===== src/rtl/alu_arbiter.sv =====
// alu_arbiter: two-port round-robin front end for the combinational tiny16 alu.
// One transaction in flight at a time; operands are registered onto the alu,
// held for an opcode-dependent number of cycles, then the result is captured
// and returned to the owning port as a one-cycle strobe.
module alu_arbiter #(
  parameter int WIDTH         = 16,
  parameter int MULDIV_CYCLES = 4
) (
  input  logic             clk,
  input  logic             rst_n,
  input  logic             req0_valid,
  output logic             req0_ready,
  input  logic [3:0]       req0_opcode,
  input  logic             req0_ar_flag,
  input  logic [WIDTH-1:0] req0_src1,
  input  logic [WIDTH-1:0] req0_src2,
  input  logic             req1_valid,
  output logic             req1_ready,
  input  logic [3:0]       req1_opcode,
  input  logic             req1_ar_flag,
  input  logic [WIDTH-1:0] req1_src1,
  input  logic [WIDTH-1:0] req1_src2,
  output logic             rsp0_valid,
  output logic             rsp1_valid,
  output logic [WIDTH-1:0] rsp_dst,
  output logic [3:0]       rsp_flags,
  output logic [3:0]       alu_opcode,
  output logic             alu_ar_flag,
  output logic [WIDTH-1:0] alu_src1,
  output logic [WIDTH-1:0] alu_src2,
  input  logic [WIDTH-1:0] alu_dst,
  input  logic [3:0]       alu_flags,
  output logic [3:0]       flags_q,
  output logic             busy
);

  typedef enum logic [1:0] {IDLE, EXEC, DONE} state_t;

  // cnt holds (hold - 1); mul/div hold for MULDIV_CYCLES, everything else 1
  localparam logic [3:0] MULDIV_M1 = 4'(MULDIV_CYCLES - 1);
  localparam logic [3:0] OP_MUL    = 4'b0101;
  localparam logic [3:0] OP_DIV    = 4'b0110;

  state_t           state;
  logic [3:0]       cnt;
  logic             last_grant;
  logic             owner;

  logic             any_req;
  logic             gnt1;
  logic [3:0]       sel_opcode;
  logic             sel_ar_flag;
  logic [WIDTH-1:0] sel_src1;
  logic [WIDTH-1:0] sel_src2;
  logic [3:0]       sel_cnt;

  // Round-robin pick and payload mux; ready is only offered in IDLE and is
  // forced low while reset is asserted even if a requester is holding valid.
  always_comb begin
    any_req     = req0_valid | req1_valid;
    gnt1        = req1_valid & (~req0_valid | ~last_grant);
    sel_opcode  = gnt1 ? req1_opcode  : req0_opcode;
    sel_ar_flag = gnt1 ? req1_ar_flag : req0_ar_flag;
    sel_src1    = gnt1 ? req1_src1    : req0_src1;
    sel_src2    = gnt1 ? req1_src2    : req0_src2;
    sel_cnt     = (sel_opcode == OP_MUL || sel_opcode == OP_DIV) ? MULDIV_M1 : 4'd0;
    req0_ready  = rst_n & (state == IDLE) & req0_valid & ~gnt1;
    req1_ready  = rst_n & (state == IDLE) & gnt1;
  end

  assign busy = (state != IDLE);

  // Sequencer: accept -> hold operands on the alu -> capture -> strobe owner
  always_ff @(posedge clk or negedge rst_n) begin
    if (!rst_n) begin
      state       <= IDLE;
      cnt         <= 4'd0;
      last_grant  <= 1'b1;
      owner       <= 1'b0;
      alu_opcode  <= 4'd0;
      alu_ar_flag <= 1'b0;
      alu_src1    <= '0;
      alu_src2    <= '0;
      rsp_dst     <= '0;
      rsp_flags   <= 4'd0;
      flags_q     <= 4'd0;
      rsp0_valid  <= 1'b0;
      rsp1_valid  <= 1'b0;
    end else begin
      case (state)
        IDLE: begin
          if (any_req) begin
            alu_opcode  <= sel_opcode;
            alu_ar_flag <= sel_ar_flag;
            alu_src1    <= sel_src1;
            alu_src2    <= sel_src2;
            owner       <= gnt1;
            last_grant  <= gnt1;
            cnt         <= sel_cnt;
            state       <= EXEC;
          end
        end
        EXEC: begin
          if (cnt != 4'd0) begin
            cnt <= cnt - 4'd1;
          end else begin
            rsp_dst    <= alu_dst;
            rsp_flags  <= alu_flags;
            flags_q    <= alu_flags;
            rsp0_valid <= ~owner;
            rsp1_valid <= owner;
            state      <= DONE;
          end
        end
        DONE: begin
          rsp0_valid <= 1'b0;
          rsp1_valid <= 1'b0;
          state      <= IDLE;
        end
        default: state <= IDLE;
      endcase
    end
  end

endmodule


===== config.mk =====
export PLATFORM = ihp-sg13g2
export DESIGN_NAME = alu_arbiter
export DESIGN_NICKNAME = d
export VERILOG_FILES = /design/src/rtl/alu_arbiter.sv
export SDC_FILE = /design/constraint.sdc
export NUM_CORES = 1
export LEC_CHECK = 0
export ABC_AREA = 1
export BUFFER_PORTS_ARGS = -buffer_cell sg13g2_buf_2
export CAP_MARGIN = 20
export CORE_MARGIN = 17
export CORE_UTILIZATION = 35
export CTS_BUF_LIST = sg13g2_buf_16
export DETAILED_ROUTE_END_ITERATION = 6
export SETUP_SLACK_MARGIN = 0.2
export SLEW_MARGIN = 20
export SYNTH_ARGS = -nofsm -noshare
export SYNTH_HDL_FRONTEND = slang
export SYNTH_SLANG_ARGS = --single-unit
export TNS_END_PERCENT = 10

===== constraint.sdc =====
create_clock -name clk -period 1.1 [get_ports clk]
set_input_delay 0.165 -clock clk [delete_from_list [all_inputs] [get_ports clk]]
set_output_delay 0.165 -clock clk [all_outputs]
set_load 0.02 [all_outputs]

==> results of run 1 <==
[worst max path at each step]
stage	end	slack, ns	cells after the start
3_3_place_gp	rsp_dst[4]	0.04	5
3_5_place_dp	alu_src2[9]	0.01	8
5_1_grt	alu_src1[13]	0.06	9
2_1_floorplan	alu_src1[0]	0.06	8
4_1_cts	alu_src2[4]	0.12	9
6_report	alu_src2[15]	0.13	8
[cells by family (layout without fill, tap and decap cells)]
| kind of cell | after synthesis | count (layout) | synth area share, % |
|---|---|---|---|
| AND/OR/NAND/NOR | 157 | 157 | 22.4 |
| multiplexers | 21 | 21 | 6.91 |
| flip-flops | 67 | 67 | 59.5 |
| buffers and inverters | 37 | 272 | 5.92 |
| AO/OA/AOI/OAI | 27 | 27 | 4.77 |
| XOR/XNOR | 2 | 2 | 0.526 |
[power by group]
group          switching, mW  internal [mW]  total (mW)
Sequential             0.393           4.95        5.34
Combinational           2.13           1.93        4.07
Clock                  0.870           2.26        3.13
Total                   3.40           9.14        12.5
[final cells by class]
class	count	area share (%)
timing repair buffer	220	26.1
multi-input combinational	207	23.6
sequential	67	38.8
clock inverter	13	0.835
clock buffer	17	9.10
inverter	22	1.56
[worst max-delay path, stage by stage, from the launching register on]
cell             delay (ns)
sg13g2_dfrbpq_2        0.19
sg13g2_nor2_2          0.09
sg13g2_inv_2           0.05
sg13g2_a21oi_2         0.10
sg13g2_inv_4           0.05
sg13g2_buf_2           0.11
sg13g2_buf_2           0.12
sg13g2_a22oi_1         0.10
sg13g2_o21ai_1         0.05
[per-layer routing]
metal | vias to the layer above | track usage [%]
Metal4 | 2 | 0
Metal5 | - | 0
Metal2 | 1228 | 18.1
Metal1 | 1523 | -
Metal3 | 30 | 11.4
[what timing repair did]
| item | in CTS | in global routing |
|---|---|---|
| setup endpoints to repair | 62 | 68 |
| resized for setup | 43 | 19 |
| pin swaps | 7 | 8 |
| setup buffers | 14 | 1 |
| hold endpoints to repair | 0 | 0 |
[sequential cells by signal (all words and copies together), names as in the netlist]
register     count
alu_src1        16
alu_src2        16
rsp_dst         16
alu_opcode       4
cnt              4
flags_q          4
state            2
alu_ar_flag      1
last_grant       1
owner            1
rsp0_valid       1
rsp1_valid       1
[Yosys cell counts]
| cell type | count | share of area, % |
|---|---|---|
| sg13g2_o21ai_1 | 9 | 1.5 |
| sg13g2_a21oi_2 | 1 | 0.26 |
| sg13g2_buf_1 | 8 | 1.1 |
| sg13g2_a21oi_1 | 11 | 1.8 |
| sg13g2_a21o_1 | 1 | 0.23 |
| sg13g2_nand3_1 | 35 | 5.8 |
| sg13g2_xnor2_1 | 2 | 0.53 |
| sg13g2_buf_4 | 1 | 0.26 |
| sg13g2_dfrbpq_1 | 67 | 60 |
| sg13g2_inv_4 | 1 | 0.20 |
| sg13g2_nand2b_1 | 4 | 0.66 |
| sg13g2_nor2_2 | 4 | 0.79 |
| sg13g2_nand2_2 | 1 | 0.20 |
| sg13g2_a22oi_1 | 5 | 0.98 |
| sg13g2_nand2_1 | 102 | 13 |
| sg13g2_nor2_1 | 8 | 1.1 |
| sg13g2_nor3_1 | 2 | 0.33 |
| sg13g2_inv_1 | 20 | 2.0 |
| sg13g2_buf_2 | 1 | 0.16 |
| sg13g2_inv_2 | 1 | 0.13 |
| sg13g2_mux2_1 | 21 | 6.9 |
| sg13g2_nor2b_1 | 1 | 0.16 |
| sg13g2_buf_8 | 5 | 2.1 |
==> out/metrics.cfg, run 1 <==
[global_routing]
grt_remaining_overflow = 0
grt_start_max_net_pins = 17
global_route.usage.total_pct = 7.17
global_route_wire_length_before_repair_mm = 20.5
via_count_of_the_first_global_routing_pass = 3054
grt_antenna_before_repair = 0

[timing]
period_minus_slack_ns = 0.974
grt_setup_unrepaired = yes
setup_violations = 0
pins_over_their_fanout_limit = 1
final.period_utilization_pct = 88.6
finalHoldViolCount = 0
worstMarginPinSlew_ns = 0.229
timing.fmax_mhz = 1030
hold_slack_ns = 0.134
slew_headroom_pct = 90.9
worst_slack_ns = 0.126
maxSlewViolCount = 0
maximum_clock_skew_at_final_layout_ns = 0.00542
setup_total_negative_slack_ns = 0

[synthesis]
synth_nets = 409
synthesis.yosys.warnings = 1
ys_seq_elements = 67
netlist-cell-type-count = 23
synthesis.instances = 311
postSynthAreaPerCell_um2 = 17.7
seq_area_frac_synth_pct = 59.5
mappedNetlistArea_um2 = 5520

[clock_tree]
tritoncts = built
cts_num_sinks = 67
cts_made_buffers = 17
clock_latency_of_the_later_clocked_register_in_the_worst_skew_pair_ns = 0.21
cts_hold_buffers = 0
path_clk_slew_ns = 0.02
cts_root_buf = sg13g2_buf_16
clock_tree.buffer_depth = 2
cts-htree-levels = 4

[final_layout]
syn_to_final_growth_pct = 53.6
final_layout_size_suffix_gt1_share_pct = 46.0
most_common_cell_after_layout_fill_and_taps_aside = sg13g2_buf_2
total_area_of_multi_input_combinational_cells_um2 = 2000
finish.utilization_pct = 56.1
layout_common_cells = sg13g2_buf_2 (180), sg13g2_nand2_1 (87), sg13g2_dfrbpq_1 (64)
finalNetCount = 633
sequential_cell_area_um2 = 3290
fillCellCount = 824
num_antenna_cells = 0
final_design_area_no_fill_um2 = 8470
finish.cell_count_without_fillers = 546

[placement]
post-place-cells = 501
placed_cell_area_um2 = 7180
dp.final_hpwl_mm = 11.0
pre_cts_ws_ns = 0.0120
routabilityCongestion = 0.552
io_buffers = 163

[drt]
route.metal3.wl_mm = 5.99
route.vias.total = 2783
detail_route.wirelength_mm = 13.7
route.metal4.wl_um = 146
viasPerCell = 5.10
metal2Wirelength_mm = 7.60
detail_route.drc_violations = 0
detailed_route_iter0_violations = 96
avgRoutedWirePerCell_um = 25.2
postRouteAntennaNets = 0
dr.max_layer_used = Metal5
drtPass1Iterations = 4

[worst_setup_path]
crit_path_end_kind = flop
critPathKind = reg2reg
worstPathArrival_ns = 1.07
regToRegStartpoint = state[0]
worst_ep_required_time_ns = 1.19
timing.reg2reg.worst_path_depth = 8
r2r_setup_slack_ns = 0.13
critPathMaxFanout = 8
r2r_end = alu_src2[15]
setup.worst_path.start_class = flop
critical_path_launch_point = state[0]

[hold_path]
timing.hold.worst.class = in2reg
worst_hold_path.num_cells = 3
hold_path.startpoint = req0_src2[15]
timing.hold.worst_endpoint = alu_src2[15]

[power_and_ir_drop]
max-vdd-ir-drop_mv = 18.6
power.total_mw = 12.5
powerDensity_nw_per_um2 = 1480
leakage_nw = 488

[die]
die-width_um = 160
core_region_area_um2 = 15100
die_h_um = 160
fp.dieArea_um2 = 25500
rows = 32
floorplan.io_pins = 164
number_of_tap_instances = 0
floorplan.initialDensity_pct = 36.5

[flow_run]
cap_violations = 0

[status]
outcome = finished, violations left
violations = fanout limit

(Power assumes the default switching activity.)
==> run 2: changes to the inputs <==
- ABC_AREA: 1 -> unset
==> run 2 against run 1 <==
Effect of this change:
- the flow still finishes with violations (fanout limit)
- count of clock-buffer cells in the layout did not move
- cell area rose by 3.0%
- combinational power rose by 14%
- sequential power rose by 1%
- flip-flop and latch count did not move
- non-clock buffer count fell by 5
- die area rose by 3.6%
- area after synthesis rose by 4.6%
- sequential share of layout area fell by 1.1 points
- wire length fell by 8.8%
- critical endpoint is now req0_ready
==> out/metrics.cfg, run 2 <==
[clock_tree]
cts_num_sinks = 67
cts_made_buffers = 17
clock_tree.buffer_depth = 2
cts_hold_buffers = 0
cts_root_buf = sg13g2_buf_16
cts-htree-levels = 4
tritoncts = built
path_clk_slew_ns = 0.02
clock_latency_of_the_later_clocked_register_in_the_worst_skew_pair_ns = 0.21

[global_routing]
grt_remaining_overflow = 0
global_route.usage.total_pct = 6.32
via_count_of_the_first_global_routing_pass = 2744
global_route_wire_length_before_repair_mm = 18.3
grt_antenna_before_repair = 0
grt_start_max_net_pins = 17

[status]
outcome = finished, violations left
violations = fanout limit

[flow_run]
cap_violations = 0

[synthesis]
synth_top_cells_by_count = sg13g2_mux2_1 (95), sg13g2_dfrbpq_1 (67), sg13g2_buf_8 (6), sg13g2_inv_1 (6), sg13g2_nor2_1 (6)
ys_seq_elements = 67
synth_largest_type_area_fraction_pct = 56.9
mappedNetlistArea_um2 = 5770
synthesis.instances = 230
synthMostInstantiatedCell = sg13g2_mux2_1
postSynthAreaPerCell_um2 = 25.1
synthFlopType = sg13g2_dfrbpq_1
synthesis.yosys.warnings = 1
yosysTopAreaCell = sg13g2_dfrbpq_1
top_area_cells_in_the_synthesized_netlist = sg13g2_dfrbpq_1 (57%), sg13g2_mux2_1 (30%), sg13g2_buf_8 (2.5%)
seq_area_frac_synth_pct = 56.9
netlist-cell-type-count = 27
synth_nets = 328

[final_layout]
final_layout_size_suffix_gt1_share_pct = 49.5
finish.utilization_pct = 54.8
layout_common_cells = sg13g2_buf_2 (171), sg13g2_mux2_1 (95), sg13g2_dfrbpq_1 (61)
num_antenna_cells = 0
largest_registers = alu_src1 x16, alu_src2 x16, rsp_dst x16
syn_to_final_growth_pct = 51.4
fillCellCount = 844
finalNetCount = 546
sequential_cell_area_um2 = 3290
total_area_of_multi_input_combinational_cells_um2 = 2230
final_design_area_no_fill_um2 = 8730
most_common_cell_after_layout_fill_and_taps_aside = sg13g2_buf_2

[timing]
setup_violations = 0
final.period_utilization_pct = 94.3
grt_setup_unrepaired = yes
period_minus_slack_ns = 1.04
slew_headroom_pct = 90.9
maxSlewViolCount = 0
finalHoldViolCount = 0
worstMarginPinSlew_ns = 0.229
maximum_clock_skew_at_final_layout_ns = 0.00438
timing.fmax_mhz = 964
pins_over_their_fanout_limit = 1
setup_total_negative_slack_ns = 0

[power_and_ir_drop]
leakage_nw = 534
power.total_mw = 13.2
powerDensity_nw_per_um2 = 1510
max-vdd-ir-drop_mv = 21.0

[drt]
drtPass1Iterations = 3
detailed_route_iter0_violations = 106
detail_route.wirelength_mm = 12.5
avgRoutedWirePerCell_um = 27.3
detail_route.drc_violations = 0
route.vias.total = 2366
viasPerCell = 5.15
postRouteAntennaNets = 0

[placement]
placed_cell_area_um2 = 7430
routabilityCongestion = 0.559
io_buffers = 163
dp.final_hpwl_mm = 10.1

[worst_setup_path]
timing.reg2reg.worst_path_depth = 6
crit_path_end_kind = output port
critPathKind = reg2out
setup.worst_path.start_class = flop
regToRegStartpoint = last_grant
critical_path_launch_point = last_grant
critPathMaxFanout = 3
worstPathArrival_ns = 0.87
worst_ep_required_time_ns = 0.94

[hold_path]
hold_path.startpoint = alu_dst[15]
worst_hold_path.num_cells = 2
timing.hold.worst.class = in2reg

[die]
floorplan.io_pins = 164
rows = 33
fp.dieArea_um2 = 26400
core_region_area_um2 = 15900
number_of_tap_instances = 0
floorplan.initialDensity_pct = 36.2
die-width_um = 162
die_h_um = 162

[run 2: critical path: stages (launching register included)]
cell and delay [ns]:
sg13g2_dfrbpq_2 0.18, sg13g2_o21ai_1 0.12, sg13g2_buf_2 0.11, sg13g2_and4_1 0.16, sg13g2_buf_8 0.09
[run 2: kinds of logic after synthesis]
group,after synthesis,synth area share [%]
DFF,67,56.9
buffers and inverters,22,4.94
AOI/OAI and AO/OA,8,1.41
muxes,96,30.2
xor gates and xnor gates,3,0.755
and+or+nand+nor,34,5.76
[run 2: layout make-up]
class                           instances  area share, %
Sequential cell                        67           37.7
Multi-Input combinational cell        141           25.6
Inverter                                6          0.395
Clock inverter                         13          0.810
Clock buffer                           17           8.83
Timing Repair Buffer                  215           26.7
[run 2: what timing repair did]
action / in CTS / in global routing
setup endpoints to repair: 62 / 68
pin swaps: 2 / 4
gates resized for setup: 8 / 37
setup buffers: 6 / 8
[run 2: where the power goes]
group | internal [mW] | switching, mW
registers | 5.01 | 0.405
clock network | 2.26 | 0.884
logic | 2.67 | 1.98
total | 9.94 | 3.27
[run 2: worst paths after layout]
kind	end	slack, ns
worst max-delay path	req0_ready	0.06
worst min-delay path	rsp_dst[15]	0.15
worst max register to register	alu_src2[3]	0.08
worst min register to register	cnt[3]	0.30
max in group asynchronous	alu_src2[5]	0.47
min in group asynchronous	rsp_dst[12]	0.25
[run 2: metal layers]
| metal | routed length (um) | track usage [%] | part of all wire (%) | vias to the layer above |
|---|---|---|---|---|
| Metal2 | 6660 | 14.6 | 53 | 1044 |
| Metal1 | - | - | - | 1318 |
| Metal5 | 0 | 0 | 0 | - |
| Metal3 | 5850 | 11.1 | 47 | 4 |
| Metal4 | 19 | 0 | 0.15 | 0 |
[run 2: through the flow]
step | hold WS [ns] | worst slack [ns] | cells
4_1_cts | 0.122 | 0.0476 | 451
3_3_place_gp | 0.291 | 0.0391 | 415
5_1_grt | 0.120 | 0.00302 | 459
3_5_place_dp | 0.303 | 0.00244 | 415
6_report | 0.146 | 0.0622 | 459
2_1_floorplan | 0.262 | 0.184 | 230
==> run 3: changes to the inputs <==
- clock period: 1.1 -> 0.9 ns (I/O delays scaled with it)
==> run 3 against run 2 <==
Effect of this change:
- the flow finishes with violations (fanout limit, setup timing)
- critical path depth up 1
- final cell count increased by 1.3%
- sequential share of layout area hardly changed
- via count up 3.1%
- critical path type unchanged
- largest power group unchanged
==> out/metrics.cfg, run 3 (synthesized netlist as in run 2, its figures left out) <==
[final_layout]
sequential_cell_area_um2 = 3290
finalNetCount = 552
largest_registers = alu_src1 x16, alu_src2 x16, rsp_dst x16
finish.utilization_pct = 54.7
layout_common_cells = sg13g2_buf_2 (171), sg13g2_mux2_1 (95), sg13g2_dfrbpq_1 (62)
most_common_cell_after_layout_fill_and_taps_aside = sg13g2_buf_2
total_area_of_multi_input_combinational_cells_um2 = 2230
final_design_area_no_fill_um2 = 8720
syn_to_final_growth_pct = 51.1
num_antenna_cells = 0
finish.cell_count_without_fillers = 465
fillCellCount = 849
final_layout_size_suffix_gt1_share_pct = 49.0

[clock_tree]
cts_num_sinks = 67
tritoncts = built
cts-htree-levels = 4
cts_root_buf = sg13g2_buf_16
clock_tree.buffer_depth = 2
cts_made_buffers = 17
path_clk_slew_ns = 0.02
cts_hold_buffers = 0
clock_latency_of_the_later_clocked_register_in_the_worst_skew_pair_ns = 0.21

[timing]
worst_slack_ns = -0.225
worstMarginPinSlew_ns = 0.235
maxSlewViolCount = 0
slew_headroom_pct = 90.6
finalHoldViolCount = 0
setup_total_negative_slack_ns = -6.25
maximum_clock_skew_at_final_layout_ns = 0.00618
pins_over_their_fanout_limit = 1
setup_violations = 41
period_minus_slack_ns = 1.13
grt_setup_unrepaired = yes
final.period_utilization_pct = 125
timing.fmax_mhz = 889

[placement]
post-place-cells = 430
placed_cell_area_um2 = 7600
routabilityCongestion = 0.569
dp.final_hpwl_mm = 10.4
io_buffers = 163

[die]
fp.dieArea_um2 = 26400
core_region_area_um2 = 15900
die_h_um = 162
number_of_tap_instances = 0
floorplan.io_pins = 164
floorplan.initialDensity_pct = 36.2
rows = 33
die-width_um = 162

[global_routing]
grt_antenna_before_repair = 0
via_count_of_the_first_global_routing_pass = 2817
global_route_wire_length_before_repair_mm = 19.2
grt_start_max_net_pins = 17
global_route.usage.total_pct = 6.61
grt_remaining_overflow = 0

[status]
violations = fanout limit, setup timing
outcome = finished, violations left

[drt]
detail_route.drc_violations = 0
metal2Wirelength_mm = 6.73
route.metal4.wl_um = 52
route.metal3.wl_mm = 6.11
detailed_route_iter0_violations = 75
detail_route.wirelength_mm = 12.9
postRouteAntennaNets = 0
viasPerCell = 5.25
avgRoutedWirePerCell_um = 27.7
route.vias.total = 2440
drtPass1Iterations = 5

[hold_path]
timing.hold.worst.class = in2reg

[worst_setup_path]
critPathKind = reg2out
crit_path_end_kind = output port
setup.worst_path.start_class = flop
worst_ep_required_time_ns = 0.76
critPathMaxFanout = 2
worstPathArrival_ns = 0.99

[power_and_ir_drop]
max-vdd-ir-drop_mv = 16.9
power.total_mw = 16.0
powerDensity_nw_per_um2 = 1840
leakage_nw = 533

[flow_run]
cap_violations = 0

## run 3: cell count changes in the layout (fill, tap and decap cells not counted), sizes merged
| cell | before | now |
|---|---|---|
| buf | 232 | 238 |
## run 3: critical path: stages, from the launching register on
cell and delay [ns]:
sg13g2_dfrbpq_2 0.18, sg13g2_o21ai_1 0.15, sg13g2_buf_8 0.12, sg13g2_buf_8 0.06, sg13g2_and4_1 0.17, sg13g2_buf_8 0.10
## run 3: path summary, 6_finish.rpt
path | start | end | slack [ns] | cells after the start
min reg2reg | owner | owner | 0.31 | 2
min | alu_flags[0] | flags_q[0] | 0.12 | 2
max in group asynchronous | rst_n | alu_src1[2] | 0.34 | 3
min in group asynchronous | rst_n | last_grant | 0.17 | 1
max | last_grant | req0_ready | -0.23 | 5
max reg2reg | last_grant | cnt[1] | -0.21 | 6
## run 3: per-stage QoR
step                      hold slack (ns)  setup slack [ns]
after floorplan                     0.232            0.0116
after global placement              0.294            -0.140
after detailed placement            0.304            -0.156
after CTS                          0.0982            -0.230
after global routing               0.0803            -0.307
final                               0.118            -0.225
## run 3: timing repair
item	4_1_cts	5_1_grt
hold endpoints to repair	0	0
gates resized for setup	21	9
gates cloned	0	0
endpoints found under the setup margin	70	74
setup buffers	5	0
pin swaps	3	1
## run 3: layout make-up
cell class	instances	share of cell area (%)
Clock buffer	17	8.85
Clock inverter	13	0.812
Inverter	6	0.396
Multi-Input combinational cell	141	25.6
Sequential cell	67	37.8
Timing Repair Buffer	221	26.6
## run 3: metal layers
metal | track usage, % | part of all wire, %
Metal5 | 0 | 0
Metal4 | 0 | 0.40
Metal3 | 11.4 | 47
Metal2 | 15.4 | 52
## run 3: where the power goes
| part | switching [mW] | internal [mW] |
|---|---|---|
| clock | 1.08 | 2.76 |
| combinational | 2.43 | 3.13 |
| sequential | 0.483 | 6.12 |
